==> src/rtl/fp_to_fixed.sv <==
// fp_to_fixed: sequential IEEE-754 single -> signed fixed-point converter.
// Aligns the 24-bit significand one bit per clock, then truncates (or rounds),
// negates and saturates into an OUT_W-bit word with overflow/invalid flags.
// Optional build macro FP_TO_FIXED_ROUND_EN: round-half-to-even instead of
// truncation toward zero.
module fp_to_fixed #(
   parameter int unsigned OUT_W     = 32,
   parameter int unsigned FRAC_BITS = 0
) (
   input  logic             clock,
   input  logic             reset,
   input  logic [31:0]      A_FP,
   input  logic             in_valid,
   output logic             in_ready,
   output logic [OUT_W-1:0] result,
   output logic             overflow,
   output logic             invalid,
   output logic             out_valid,
   input  logic             out_ready
);

   localparam int unsigned SR_W  = (OUT_W > 25) ? OUT_W : 25;
   localparam int unsigned CNT_W = 5;
   localparam logic signed [9:0] FRAC_S  = 10'(FRAC_BITS);
   localparam logic signed [9:0] MAX_EXP = 10'(OUT_W - 2);
   localparam logic signed [9:0] MIN_EXP = 10'(OUT_W - 1);
   localparam logic [OUT_W-1:0]  POS_MAX = {1'b0, {(OUT_W-1){1'b1}}};
   localparam logic [OUT_W-1:0]  NEG_MAX = {1'b1, {(OUT_W-1){1'b0}}};
`ifdef FP_TO_FIXED_ROUND_EN
   localparam logic [SR_W:0]     RND_LIM = (SR_W+1)'(1) << (OUT_W - 1);
`endif

   typedef enum logic [1:0] {S_IDLE, S_ALIGN, S_FINISH, S_DONE} state_t;

   state_t             state_q, state_d;
   logic               in_ready_q, in_ready_d;
   logic               out_valid_q, out_valid_d;
   logic [OUT_W-1:0]   result_q, result_d;
   logic               overflow_q, overflow_d;
   logic               invalid_q, invalid_d;
   logic               sign_q, sign_d;
   logic               sat_q, sat_d;
   logic               sat_ovf_q, sat_ovf_d;
   logic               nan_q, nan_d;
   logic               left_q, left_d;
   logic [CNT_W-1:0]   cnt_q, cnt_d;
   logic [SR_W-1:0]    sr_q, sr_d;
`ifdef FP_TO_FIXED_ROUND_EN
   logic               guard_q, guard_d;
   logic               sticky_q, sticky_d;
   logic               round_up;
   logic [SR_W:0]      mag_ext;
`endif

   logic               a_sign;
   logic [7:0]         a_exp;
   logic [22:0]        a_frac;
   logic signed [9:0]  exp_unb;
   logic signed [9:0]  k;
   logic signed [9:0]  neg_k;
   logic [CNT_W-1:0]   shift_n;
   logic [OUT_W-1:0]   mag_o;
   logic               rnd_ovf;

   // Operand decode: unbiased exponent (with fraction offset) and shift amount
   always_comb begin
      a_sign  = A_FP[31];
      a_exp   = A_FP[30:23];
      a_frac  = A_FP[22:0];
      exp_unb = $signed({2'b00, a_exp}) - 10'sd127 + FRAC_S;
      k       = exp_unb - 10'sd23;
      neg_k   = -k;
      if (k >= 10'sd0) begin
         shift_n = k[CNT_W-1:0];
      end else if (neg_k > 10'sd25) begin
         shift_n = CNT_W'(25);
      end else begin
         shift_n = neg_k[CNT_W-1:0];
      end
   end

   // Aligned magnitude for the FINISH step, with optional rounding
   always_comb begin
`ifdef FP_TO_FIXED_ROUND_EN
      round_up = guard_q & (sticky_q | sr_q[0]);
      mag_ext  = {1'b0, sr_q} + (SR_W+1)'(round_up);
      rnd_ovf  = (mag_ext >= RND_LIM);
      mag_o    = OUT_W'(mag_ext);
`else
      rnd_ovf  = 1'b0;
      mag_o    = OUT_W'(sr_q);
`endif
   end

   // Next-state and next-output logic
   always_comb begin
      state_d     = state_q;
      in_ready_d  = 1'b0;
      out_valid_d = out_valid_q;
      result_d    = result_q;
      overflow_d  = overflow_q;
      invalid_d   = invalid_q;
      sign_d      = sign_q;
      sat_d       = sat_q;
      sat_ovf_d   = sat_ovf_q;
      nan_d       = nan_q;
      left_d      = left_q;
      cnt_d       = cnt_q;
      sr_d        = sr_q;
`ifdef FP_TO_FIXED_ROUND_EN
      guard_d     = guard_q;
      sticky_d    = sticky_q;
`endif

      unique case (state_q)
         S_IDLE: begin
            in_ready_d  = 1'b1;
            out_valid_d = 1'b0;
            if (in_valid && in_ready_q) begin
               in_ready_d = 1'b0;
               sign_d     = a_sign;
               sat_d      = 1'b0;
               sat_ovf_d  = 1'b0;
               nan_d      = 1'b0;
               left_d     = (k >= 10'sd0);
               cnt_d      = '0;
               sr_d       = SR_W'({1'b1, a_frac});
`ifdef FP_TO_FIXED_ROUND_EN
               guard_d    = 1'b0;
               sticky_d   = 1'b0;
`endif
               if (a_exp == 8'd0) begin
                  sr_d = '0;
               end else if (a_exp == 8'hFF) begin
                  sr_d = '0;
                  if (a_frac != 23'd0) begin
                     nan_d = 1'b1;
                  end else begin
                     sat_d     = 1'b1;
                     sat_ovf_d = 1'b1;
                  end
               end else if (exp_unb > MAX_EXP) begin
                  // -2^(OUT_W-1) is representable, so it is not an overflow
                  sr_d      = '0;
                  sat_d     = 1'b1;
                  sat_ovf_d = !(a_sign && (a_frac == 23'd0) && (exp_unb == MIN_EXP));
               end else begin
                  cnt_d = shift_n;
               end
               state_d = (cnt_d != '0) ? S_ALIGN : S_FINISH;
            end
         end

         S_ALIGN: begin
            if (left_q) begin
               sr_d = sr_q << 1;
            end else begin
               sr_d = sr_q >> 1;
`ifdef FP_TO_FIXED_ROUND_EN
               guard_d  = sr_q[0];
               sticky_d = sticky_q | guard_q;
`endif
            end
            cnt_d = cnt_q - CNT_W'(1);
            if (cnt_q == CNT_W'(1)) begin
               state_d = S_FINISH;
            end
         end

         S_FINISH: begin
            overflow_d = 1'b0;
            invalid_d  = 1'b0;
            if (nan_q) begin
               result_d  = '0;
               invalid_d = 1'b1;
            end else if (sat_q || rnd_ovf) begin
               result_d   = sign_q ? NEG_MAX : POS_MAX;
               overflow_d = sat_q ? sat_ovf_q : 1'b1;
            end else begin
               result_d = sign_q ? (~mag_o + OUT_W'(1)) : mag_o;
            end
            state_d = S_DONE;
         end

         S_DONE: begin
            if (out_valid_q && out_ready) begin
               out_valid_d = 1'b0;
               state_d     = S_IDLE;
            end else begin
               out_valid_d = 1'b1;
            end
         end
      endcase
   end

   // State and output registers with synchronous reset
   always_ff @(posedge clock) begin
      if (reset) begin
         state_q     <= S_IDLE;
         in_ready_q  <= 1'b1;
         out_valid_q <= 1'b0;
         result_q    <= '0;
         overflow_q  <= 1'b0;
         invalid_q   <= 1'b0;
         sign_q      <= 1'b0;
         sat_q       <= 1'b0;
         sat_ovf_q   <= 1'b0;
         nan_q       <= 1'b0;
         left_q      <= 1'b0;
         cnt_q       <= '0;
         sr_q        <= '0;
`ifdef FP_TO_FIXED_ROUND_EN
         guard_q     <= 1'b0;
         sticky_q    <= 1'b0;
`endif
      end else begin
         state_q     <= state_d;
         in_ready_q  <= in_ready_d;
         out_valid_q <= out_valid_d;
         result_q    <= result_d;
         overflow_q  <= overflow_d;
         invalid_q   <= invalid_d;
         sign_q      <= sign_d;
         sat_q       <= sat_d;
         sat_ovf_q   <= sat_ovf_d;
         nan_q       <= nan_d;
         left_q      <= left_d;
         cnt_q       <= cnt_d;
         sr_q        <= sr_d;
`ifdef FP_TO_FIXED_ROUND_EN
         guard_q     <= guard_d;
         sticky_q    <= sticky_d;
`endif
      end
   end

   assign in_ready  = in_ready_q;
   assign out_valid = out_valid_q;
   assign result    = result_q;
   assign overflow  = overflow_q;
   assign invalid   = invalid_q;

endmodule

==> config.mk <==
export PLATFORM = asap7
export DESIGN_NAME = fp_to_fixed
export DESIGN_NICKNAME = d
export VERILOG_FILES = /design/src/rtl/fp_to_fixed.sv
export SDC_FILE = /design/constraint.sdc
export NUM_CORES = 1
export LEC_CHECK = 0
export BUFFER_PORTS_ARGS = -buffer_cell BUFx4_ASAP7_75t_R
export CAP_MARGIN = 20
export CORE_ASPECT_RATIO = 0.75
export CORE_UTILIZATION = 35
export CORNER = BC
export DETAILED_ROUTE_END_ITERATION = 10
export GPL_ROUTABILITY_DRIVEN = 0
export GPL_TIMING_DRIVEN = 0
export PLACE_DENSITY = 0.58
export SYNTH_ARGS = -nofsm -noshare
export SYNTH_HDL_FRONTEND = slang
export SYNTH_SLANG_ARGS = --single-unit
export TNS_END_PERCENT = 30
==> constraint.sdc <==
# times in ps, capacitances in fF
create_clock -name clock -period 280 [get_ports clock]
set_input_delay 56 -clock clock [delete_from_list [all_inputs] [get_ports clock]]
set_output_delay 56 -clock clock [all_outputs]
set_load 1 [all_outputs]
==> results of run 1 <==
## flip-flops by register name (all words and copies together) (netlist names), 2 cells and up
| signal | flops |
|---|---|
| state_q | 2 |
| mag_o | 32 |
| cnt_q | 5 |
| result | 32 |
## metal layers
| metal | vias up | track usage, % | wire (um) |
|---|---|---|---|
| M1 | 2541 | - | - |
| M2 | 3634 | 22.92 | 968 |
| M3 | 520 | 14.29 | 871 |
| M4 | 52 | 2.736 | 223 |
| M5 | 2 | 1.450 | 33 |
| M6 | 0 | 0 | 0 |
| M7 | - | 0 | 0 |
## how the worst min path moves through the flow
stage                from         end  slack [ps]  cells after the start
2_1_floorplan  result[21]  result[21]          34                      1
3_3_place_gp   result[22]  result[22]          35                      1
3_5_place_dp   result[31]  result[31]          36                      1
4_1_cts             reset  state_q[1]          25                      2
5_1_grt             reset  state_q[1]          25                      2
6_report            reset  state_q[1]          27                      2
## Yosys cell counts, types with 3 or more instances
cell type	instances	area share [%]
AND2x2	47	5.1
OR5x1	5	0.73
XNOR2x2	17	3.4
AOI21x1	15	2.2
AND3x1	25	2.7
DFFHQNx1	80	29
OR4x1	7	0.89
BUFx3	4	0.44
AND5x1	9	1.3
AND4x1	17	2.2
OA21x2	14	1.8
AO221x1	24	4.4
OR3x1	24	2.6
OA22x2	12	2.2
AO21x1	72	7.8
INVx1	76	4.1
BUFx2	45	4.1
OAI22x1	23	4.2
AND4x2	4	0.58
OA211x2	38	5.5
NAND2x1	27	2.9
OAI21x1	6	0.87
OR2x2	10	1.1
AO221x2	3	0.60
NOR2x1	47	5.1
BUFx6f	4	0.73
## through the flow
stage / power [mW] / cells / area (sq um)
after floorplan: 2.391 / 671 / 80.26
after global placement: 2.668 / 833 / 89.80
after detailed placement: 2.678 / 833 / 89.80
after CTS: 3.008 / 849 / 91.88
after global routing: 3.108 / 849 / 91.88
final: 3.015 / 849 / 91.88
## cells by family (layout without fill, tap and decap cells)
group           count (synthesis)  count (layout)
simple gates                  225             225
xor+xnor                       20              20
flops                          80              80
buf+inv                       131             213
compound gates                215             215
## report_power, final
group / total, mW / switching, mW / internal (mW) / leakage (nW)
logic: 1.84 / 0.915 / 0.930 / 43.5
registers: 0.831 / 0.159 / 0.672 / 13.0
clock network: 0.340 / 0.172 / 0.167 / 1.75
## final cells by class
type | count | area, sq um
plain buffers | 55 | 4.447
clock buffers | 12 | 1.706
clock inverters | 4 | 0.3791
fillers | 1118 | 134.2
inverters | 76 | 3.324
multi-input cells | 460 | 49.16
flip-flops and latches | 80 | 23.33
well taps | 96 | 2.799
repair buffers | 66 | 6.736
==> Implementation_results.wiki, run 1 <==
{| class="wikitable"
! Metric !! Value
|-
| Cell area after synthesis || 80.26 sq um
|-
| Std-Cell Rows || 48
|-
| Area share of fa/ha/maj cells after synthesis || 0%
|-
| Critical path endpoint || result[31]
|-
| Final wirelength || 2097 um
|-
| Reg-to-reg endpoint || result[31]
|-
| Area share of and/or/nand/nor cells after synthesis || 25.79%
|-
| Most common library cell in the layout ignoring fill and taps || DFFHQNx1
|-
| Clock transition at the registers of the reported paths || 21 ps
|-
| Post-Synthesis Mean Instance Area || 0.1196 sq um
|-
| Root buffer cell || BUFx4
|-
| Worst slack on hold paths || 26.51 ps
|-
| Count of pins over their slew limit || 0
|-
| Total vias in the final route || 6749
|-
| Width of the chip || 19.49 um
|-
| TritonCTS Buffers || 9
|-
| Critical path arrival || 281 ps
|-
| Largest net degree at the start of global routing || 15
|-
| Category of the most critical setup path || reg -> reg
|-
| Mapped Cells || 671
|-
| Drt first-iter violations || 249
|-
| Hold-fix buffer count after cts || 0
|-
| Combinational family with the most area after synthesis || compound AO/OA/AOI/OAI gates
|-
| Net count of the mapped netlist || 707
|-
| Final hold viol count || 0
|-
| CP endpoint kind || flop
|-
| Status || finished clean
|-
| HP Class || in -> reg
|-
| Deepest clock path buffer count || 2
|-
| Number of clock sinks || 80
|-
| Worst R2R Start || mag_o[4]
|-
| Cell chain of the critical path || AND3x1 -> AND5x1 -> AND5x1 -> AO21x1 -> XNOR2x2 -> OAI22x1
|-
| Total setup violations reported at the end of the flow || 0
|-
| Pwr per Cell Area || 32820 nW/um^2
|-
| Biggest fanout along the worst timing path || 9
|-
| Compound-Gate Fraction of Synth Area || 31.44%
|-
| Category of the worst setup path launch point || flop
|-
| Total grt overflow || 0
|-
| I/O pins || 72
|-
| Fraction of the yosys area taken by sequential cells || 29.06%
|-
| Max-cap violations || 0
|-
| Post-route DRC violation count || 0
|-
| Dpl ws || 8.497 ps
|-
| Share of final-layout standard cells stronger than drive strength 1 || 38.51%
|-
| Slowest Stage Delay on Critical Path || 54 ps
|-
| Leading cell types in the layout, fill and taps excluded || DFFHQNx1, INVx1, BUFx4
|-
| Number of nets in the finished design || 784
|-
| Maximum ir drop on the vdd rail || 6.301 mV
|-
| P&R area growth vs syn || 14.48%
|-
| Ant diodes || 0
|-
| Detail-routed via count per cell || 7.949
|-
| Initial Utilization || 35.51%
|-
| Leakage power of the design || 58.25 nW
|-
| Slowest library cell on the worst path || DFFHQNx1
|-
| Final critical-path share of the clock period || 86.95%
|-
| Number of buffers and inverters on the critical path || 0
|-
| Count of buffers from port buffering || 66
|-
| Global-route wire length before repair || 3148 um
|-
| Number of flip-flops and latches in the synthesized netlist || 80
|-
| Distinct cells, synth || 38
|-
| XOR/XNOR Fraction of Synth Area || 4.015%
|-
| Vias in the first global route || 5725
|-
| Final Worst Setup Slack || 36.54 ps
|-
| Maximum level of the CTS H-tree || 3
|-
| Most used flip-flop cell after synthesis || DFFHQNx1
|-
| Placed wire-length estimate || 1637 um
|-
| Count of nets left with antenna violations after detail routing || 0
|-
| Wire length per cell after detailed routing || 2.470 um
|-
| First-pass iteration count of the detailed router || 4
|-
| Top Family by Delay on Critical Path || simple AND/OR/NAND/NOR gates
|-
| Core Area || 226.0 sq um
|-
| Most frequent cell on the critical path || AND5x1
|-
| Summed negative setup slack over all endpoints || 0 ps
|-
| DIE HEIGHT || 15.12 um
|-
| Share of synthesized flip-flops with an asynchronous set or reset || 0%
|-
| Max Clock Skew || 3.578 ps
|-
| Max frequency || 4.108 GHz
|-
| Critical Path RT || 318 ps
|-
| Worst-skew pair later-pin latency || 50 ps
|-
| Slew HR || 81.85%
|-
| Number of warnings printed during yosys synthesis || 1
|-
| Count of cells resized by post-cts repair || 0
|-
| Origin of the worst setup path || mag_o[4]
|-
| Fin crit period || 243.5 ps
|-
| CTS tree || built
|-
| Slew @ Worst Pin || 58.07 ps
|-
| Total routing resource utilization after global routing || 8.479%
|-
| Utilization after layout || 40.65%
|-
| Post-CTS Setup Repair Bufs || 0
|-
| Crit. path cell count || 6
|-
| R2r worst-path depth || 6
|-
| RSZ-0062 raised after global routing || false
|-
| Overall die area || 294.5 sq um
|-
| Reg2reg setup slack || 37 ps
|}
(Power assumes the default switching activity.)
==> run 2: changes to the inputs <==
--- a/config.mk
+++ b/config.mk
@@ -14,6 +14,7 @@
 export GPL_ROUTABILITY_DRIVEN = 0
 export GPL_TIMING_DRIVEN = 0
 export PLACE_DENSITY = 0.58
+export RECOVER_POWER = 100
 export SYNTH_ARGS = -nofsm -noshare
 export SYNTH_HDL_FRONTEND = slang
 export SYNTH_SLANG_ARGS = --single-unit
==> run 2 against run 1 <==
  * Count of clock-buffer cells in the layout unchanged
  * Sequential share of layout area increased by 0.065 points
  * Final cell count unchanged
  * Critical path type unchanged
  * Sequential power hardly changed
  * Critical path depth up 1
  * Global-route usage is the same
  * Power is 0.28% lower
  * Sequential cell count unchanged
  * Core utilization shrank 0.10 points
  * Design area is 0.25% lower
  * Wire length is essentially flat
  * Largest power group unchanged
  * Die area unchanged
==> Implementation_results.wiki, run 2 (synthesized netlist as in run 1, its figures left out) <==
{| class="wikitable"
! Metric !! Value
|-
| Combinational share of power || 61.1% (about the same)
|-
| Maximum level of the CTS H-tree || 3 (unchanged)
|-
| Overall die area || 294.5 sq um (unchanged)
|-
| Utilization after layout || 40.54% (-0.10 points)
|-
| Critical Path RT || 318 ps (about the same)
|-
| Post-CTS Setup Repair Bufs || 0 (unchanged)
|-
| Placed cell area || 89.80 sq um (unchanged)
|-
| Count of pins over their slew limit || 0 (unchanged)
|-
| Number of clock sinks || 80 (unchanged)
|-
| Hold-fix buffer count after cts || 0 (unchanged)
|-
| Most common library cell in the layout ignoring fill and taps || DFFHQNx1
|-
| Root buffer cell || BUFx4
|-
| Placed wire-length estimate || 1637 um (unchanged)
|-
| Category of the most critical setup path || reg -> reg
|-
| Width of the chip || 19.49 um (unchanged)
|-
| Initial Utilization || 35.51% (unchanged)
|-
| DIE HEIGHT || 15.12 um (unchanged)
|-
| Fin crit period || 244.0 ps (+0.5829 ps)
|-
| P&R area growth vs syn || 14.19%
|-
| Core Area || 226.0 sq um (unchanged)
|-
| Deepest clock path buffer count || 2 (unchanged)
|-
| Total vias in the final route || 6693 (-0.83%)
|-
| Max-cap violations || 0 (unchanged)
|-
| Leakage power of the design || 57.95 nW (-0.50%)
|-
| Pwr per Cell Area || 32810 nW/um^2 (about the same)
|-
| Leading cell types in the layout, fill and taps excluded || DFFHQNx1, INVx1, BUFx4
|-
| Cell chain of the critical path || BUFx2 -> AND4x1 -> AND5x1 -> AND5x1 -> AO21x1 -> XNOR2x2 -> OAI22x1
|-
| Total routing resource utilization after global routing || 8.479% (unchanged)
|-
| Worst-skew pair later-pin latency || 50 ps (about the same)
|-
| Final hold viol count || 0 (unchanged)
|-
| Drt first-iter violations || 262 (+5.2%)
|-
| Max Clock Skew || 3.893 ps (+0.3149 ps)
|-
| Final critical-path share of the clock period || 87.16% (+0.21 points)
|-
| Total grt overflow || 0 (unchanged)
|-
| NetSw || 1.245 mW (about the same)
|-
| Number of nets in the finished design || 784 (unchanged)
|-
| Portion of total power attributed to sequential cells || 27.6% (about the same)
|-
| Maximum ir drop on the vdd rail || 6.395 mV (+1.5%)
|-
| Largest net degree at the start of global routing || 15 (unchanged)
|-
| Internal Dissipation || 1.762 mW (-0.44%)
|-
| Number of buffers and inverters on the critical path || 1 (+1)
|-
| HP Class || in -> reg
|-
| Most frequent cell on the critical path || AND5x1
|-
| Count of cells resized by post-cts repair || 0 (unchanged)
|-
| Detail-routed via count per cell || 7.883 (-0.83%)
|-
| Top Family by Delay on Critical Path || simple AND/OR/NAND/NOR gates
|-
| Wire length per cell after detailed routing || 2.472 um (about the same)
|-
| Slew HR || 81.68% (-0.18 points)
|-
| Final wirelength || 2099 um (about the same)
|-
| Vias in the first global route || 5725 (unchanged)
|-
| Post-route DRC violation count || 0 (unchanged)
|-
| Final std cell area, no fill || 91.65 sq um (-0.25%)
|-
| First-pass iteration count of the detailed router || 4 (unchanged)
|-
| Slew @ Worst Pin || 58.64 ps (+0.5667 ps)
|-
| Part of the total power dissipated in the clock network || 11.3% (about the same)
|-
| CTS tree || built
|-
| Std-Cell Rows || 48 (unchanged)
|-
| RSZ-0062 raised after global routing || false
|-
| Max frequency || 4.098 GHz (-0.24%)
|-
| Clock transition at the registers of the reported paths || 22 ps (+2 ps)
|-
| Share of final-layout standard cells stronger than drive strength 1 || 38.38% (-0.13 points)
|-
| Global-route wire length before repair || 3148 um (unchanged)
|-
| Category of the worst setup path launch point || flop
|-
| Total setup violations reported at the end of the flow || 0 (unchanged)
|-
| TritonCTS Buffers || 9 (unchanged)
|-
| Slowest Stage Delay on Critical Path || 41 ps (-13 ps)
|-
| I/O pins || 72 (unchanged)
|-
| Sw Ratio || 41.41% (+0.094 points)
|-
| Ant diodes || 0 (unchanged)
|-
| Status || finished clean
|-
| Summed negative setup slack over all endpoints || 0 ps (unchanged)
|-
| CP endpoint kind || flop
|-
| Slowest library cell on the worst path || AND5x1
|-
| Critical path arrival || 282 ps (about the same)
|-
| Biggest fanout along the worst timing path || 8 (-1)
|-
| Count of buffers from port buffering || 66 (unchanged)
|-
| Count of nets left with antenna violations after detail routing || 0 (unchanged)
|}
==> run 2: cell types whose count changed in the layout (fill, tap and decap cells not counted) <==
cell	before	now
AND3x2	1	0
BUFx2	45	50
BUFx6f	4	2
AND3x1	25	26
BUFx3	4	2
BUFx4f	3	2
==> run 2: cell type report <==
cell class / instances / area, sq um
tap: 96 / 2.799
clock inverter: 4 / 0.3791
fill: 1117 / 134.4
buffer: 55 / 4.228
sequential: 80 / 23.33
timing repair buffer: 66 / 6.736
clock buffer: 12 / 1.706
multi-input combinational: 460 / 49.15
inverter: 76 / 3.324
==> run 2: path summary, 6_finish.rpt <==
| path | startpoint | to | slack [ps] | depth (start not counted) |
|---|---|---|---|---|
| max | mag_o[0] | result[31] | 36 | 7 |
| max reg2reg | mag_o[0] | result[31] | 36 | 7 |
| min | reset | state_q[1] | 27 | 2 |
| min reg2reg | result[31] | result[31] | 35 | 1 |
==> run 2: power by group through the flow <==
stage / clock network, mW / logic [mW] / registers [mW]
2_1_floorplan: 0 / 1.58 / 0.812
3_3_place_gp: 0 / 1.82 / 0.845
3_5_place_dp: 0 / 1.83 / 0.847
4_1_cts: 0.342 / 1.84 / 0.827
5_1_grt: 0.355 / 1.91 / 0.840
6_report: 0.340 / 1.84 / 0.831
==> run 2: stage by stage <==
step	total power [mW]	cells	setup WS [ps]	hold WS, ps
4_1_cts	3.008	849	39.66	25.16
2_1_floorplan	2.391	671	38.00	34.34
3_3_place_gp	2.668	833	10.38	35.25
3_5_place_dp	2.678	833	8.497	35.55
5_1_grt	3.100	849	31.10	24.91
6_report	3.007	849	35.96	26.56
==> run 2: layer usage <==
layer / track usage, % / routed length, um / up-vias
M7: 0 / 0 / -
M6: 0 / 0 / 0
M5: 1.450 / 32 / 2
M4: 2.736 / 214 / 47
M3: 14.29 / 869 / 481
M2: 22.92 / 982 / 3622
M1: - / - / 2541
==> run 3: changes to the inputs <==
--- a/config.mk
+++ b/config.mk
@@ -5,6 +5,7 @@
 export SDC_FILE = /design/constraint.sdc
 export NUM_CORES = 1
 export LEC_CHECK = 0
+export ABC_CLOCK_PERIOD_IN_PS = 200
 export BUFFER_PORTS_ARGS = -buffer_cell BUFx4_ASAP7_75t_R
 export CAP_MARGIN = 20
 export CORE_ASPECT_RATIO = 0.75
@@ -13,8 +14,7 @@
 export DETAILED_ROUTE_END_ITERATION = 10
 export GPL_ROUTABILITY_DRIVEN = 0
 export GPL_TIMING_DRIVEN = 0
-export PLACE_DENSITY = 0.58
-export RECOVER_POWER = 100
+export PLACE_DENSITY = 0.6
 export SYNTH_ARGS = -nofsm -noshare
 export SYNTH_HDL_FRONTEND = slang
 export SYNTH_SLANG_ARGS = --single-unit
==> constraint.sdc (replaced) <==
# times in ps, capacitances in fF
create_clock -name clock -period 200 [get_ports clock]
set_input_delay 40 -clock clock [delete_from_list [all_inputs] [get_ports clock]]
set_output_delay 40 -clock clock [all_outputs]
set_load 1 [all_outputs]
==> run 3 against run 2 <==
  * The flow now finishes with violations (negative setup slack)
  * Sequential power rose by 37%
  * Wire length rose by 0.71%
  * Non-clock buffer count rose by 30
  * Setup slack got worse by 50 ps
  * Final cell count rose by 3.4%
  * Core utilization rose by 2.5 points
  * Critical path depth rose by 1
  * Via count rose by 1.3%
  * Sequential cell count did not move
  * Hold slack got worse by 14 ps
  * Critical path type unchanged
  * Largest cell class unchanged
==> Implementation_results.wiki, run 3 (synthesized netlist as in run 1, its figures left out) <==
{| class="wikitable"
! Metric !! Value
|-
| Largest net degree at the start of global routing || 14 (-1)
|-
| Std-Cell Rows || 48 (unchanged)
|-
| P&R area growth vs syn || 21.22%
|-
| Detail-routed via count per cell || 7.724 (-2.0%)
|-
| Top Family by Delay on Critical Path || simple AND/OR/NAND/NOR gates
|-
| Category of the most critical setup path || reg -> reg
|-
| Wire length per cell after detailed routing || 2.408 um (-2.6%)
|-
| Clock transition at the registers of the reported paths || 18 ps (-4 ps)
|-
| Final wirelength || 2114 um (+0.71%)
|-
| Worst Hold Launch || reset
|-
| Worst hold path cell count || 2 (unchanged)
|-
| Slowest library cell on the worst path || DFFHQNx2
|-
| Violated checks || negative setup slack
|-
| Category of the worst setup path launch point || flop
|-
| Max frequency || 4.678 GHz (+14%)
|-
| Root buffer cell || BUFx4
|-
| Maximum level of the CTS H-tree || 3 (unchanged)
|-
| Share of final-layout standard cells stronger than drive strength 1 || 44.76% (+6.4 points)
|-
| Slew @ Worst Pin || 61.09 ps (+2.450 ps)
|-
| Placed wire-length estimate || 1602 um (-2.2%)
|-
| Status || complete, but fails checks
|-
| HP Class || in -> reg
|-
| Slew HR || 80.91% (-0.77 points)
|-
| Dpl ws || -51.46 ps (-59.95 ps)
|-
| CP endpoint kind || flop
|-
| Worst-skew pair later-pin latency || 49 ps (about the same)
|-
| Critical Path RT || 242 ps (-76 ps)
|-
| Total vias in the final route || 6782 (+1.3%)
|-
| Leading cell types in the layout, fill and taps excluded || BUFx4, INVx1, AO21x1
|-
| Fin crit period || 213.8 ps (-30.26 ps)
|-
| Count of buffers from port buffering || 66 (unchanged)
|-
| Total grt overflow || 0 (unchanged)
|-
| First-pass iteration count of the detailed router || 6 (+2)
|-
| I/O pins || 72 (unchanged)
|-
| Critical path arrival || 256 ps (-26 ps)
|-
| Slowest Stage Delay on Critical Path || 52 ps (+11 ps)
|-
| Total routing resource utilization after global routing || 8.441% (-0.038 points)
|-
| TritonCTS Buffers || 9 (unchanged)
|-
| Deepest clock path buffer count || 2 (unchanged)
|-
| Final hold viol count || 0 (unchanged)
|-
| Count of nets left with antenna violations after detail routing || 0 (unchanged)
|-
| R2r worst-path depth || 8 (+1)
|-
| Final Worst Setup Slack || -13.78 ps (-49.74 ps)
|-
| Maximum ir drop on the vdd rail || 9.157 mV (+43%)
|-
| CTS tree || built
|-
| Number of clock sinks || 80 (unchanged)
|-
| Total setup violations reported at the end of the flow || 23 (+23)
|-
| Global-route wire length before repair || 3169 um (+0.67%)
|-
| Pwr per Cell Area || 46420 nW/um^2 (+41%)
|-
| Number of buffers and inverters on the critical path || 2 (+1)
|-
| Post-route DRC violation count || 0 (unchanged)
|-
| Ant diodes || 0 (unchanged)
|-
| Crit. path cell count || 8 (+1)
|-
| M4 WL || 231 um (+7.9%)
|-
| Reg2reg setup slack || -14 ps (-50 ps)
|-
| Hold-fix buffer count after cts || 0 (unchanged)
|-
| Vias in the first global route || 5982 (+4.5%)
|-
| RSZ-0062 raised after global routing || true
|-
| Worst R2R Start || mag_o[13]
|-
| Cell chain of the critical path || AND4x1 -> AND4x1 -> BUFx6f -> BUFx6f -> AO31x2 -> XNOR2x2 -> OAI22x1 -> AND2x2
|-
| Leakage power of the design || 64.24 nW (+11%)
|-
| Most common library cell in the layout ignoring fill and taps || BUFx4
|-
| Drt first-iter violations || 252 (-3.8%)
|-
| Biggest fanout along the worst timing path || 6 (-2)
|-
| Worst hold endpoint || state_q[1]
|-
| Final critical-path share of the clock period || 106.9% (+20 points)
|-
| Power consumption || 4.516 mW (+50%)
|-
| Width of the chip || 19.49 um (unchanged)
|-
| Number of nets in the finished design || 814 (+3.8%)
|-
| Max Clock Skew || 3.313 ps (-0.5799 ps)
|-
| Length of routed wiring on M2 || 915 um (-6.8%)
|-
| Core Area || 226.0 sq um (unchanged)
|-
| WL M3 || 919 um (+5.8%)
|-
| Initial Utilization || 35.51% (unchanged)
|-
| Count of pins over their slew limit || 0 (unchanged)
|-
| Reg-to-reg endpoint || result[30]
|-
| Overall die area || 294.5 sq um (unchanged)
|-
| DIE HEIGHT || 15.12 um (unchanged)
|-
| Max-cap violations || 0 (unchanged)
|}
run 3: changes by cell type in the layout (fill, tap and decap cells not counted), sizes merged:
cell  delta
BUF     +30
INV      -1
run 3: how the worst max path moves through the flow:
stage / slack (ps) / from / endpoint
2_1_floorplan: -21 / A_FP[27] / mag_o[5]
3_3_place_gp: -49 / A_FP[25] / mag_o[13]
3_5_place_dp: -51 / A_FP[25] / mag_o[10]
4_1_cts: -15 / mag_o[0] / result[28]
5_1_grt: -16 / mag_o[13] / result[28]
6_report: -14 / mag_o[13] / result[30]
run 3: area by class of cell:
| type | instances | area [sq um] |
|---|---|---|
| Timing Repair Buffer | 98 | 9.739 |
| Sequential cell | 80 | 23.50 |
| Clock buffer | 12 | 1.618 |
| Inverter | 76 | 3.368 |
| Tap cell | 96 | 2.799 |
| Clock inverter | 3 | 0.2624 |
| Multi-Input combinational cell | 460 | 50.97 |
| Fill cell | 1120 | 128.8 |
| Buffer | 53 | 5.030 |
run 3: repair_timing:
action / in CTS / in global routing
endpoints found under the setup margin: 42 / 39
setup buffers: 17 / 15
resized for setup: 40 / 15
pin swaps: 20 / 14
run 3: worst register-to-register path, delay by kind of cell, from the launching register on:
family                    cells  stage delay (ps)
and+or+nand+nor               3               71
DFF                           1               52
buffers and inverters         2               32
xor gates and xnor gates      1               26
AOI/OAI and AO/OA             2               26
run 3: routing by layer:
layer	track usage (%)	share of wire, %	vias to the layer above
M3	14.85	43	535
M5	1.872	2.2	0
M2	21.80	43	3593
M1	-	-	2601
M7	0	0	-
M6	0	0	0
M4	2.644	11	53
run 3: power breakdown:
group	switching (mW)	internal [mW]	total (mW)
Clock	0.224	0.218	0.442
Combinational	1.41	1.53	2.94
Sequential	0.183	0.955	1.14
run 3: through the flow:
| step | instances | hold slack [ps] | TNS, ps | utilization (%) | area, sq um |
|---|---|---|---|---|---|
| floorplan | 671 | 34.34 | -712.8 | - | 80.82 |
| global placement | 833 | 35.58 | -1818 | 39.97 | 90.35 |
| detailed placement | 833 | 35.54 | -1931 | 39.97 | 90.35 |
| CTS | 865 | 10.66 | -199.1 | 42.30 | 95.62 |
| global route | 878 | 9.740 | -265.4 | 43.04 | 97.29 |
| finish | 878 | 12.34 | -177.0 | 43.04 | 97.29 |
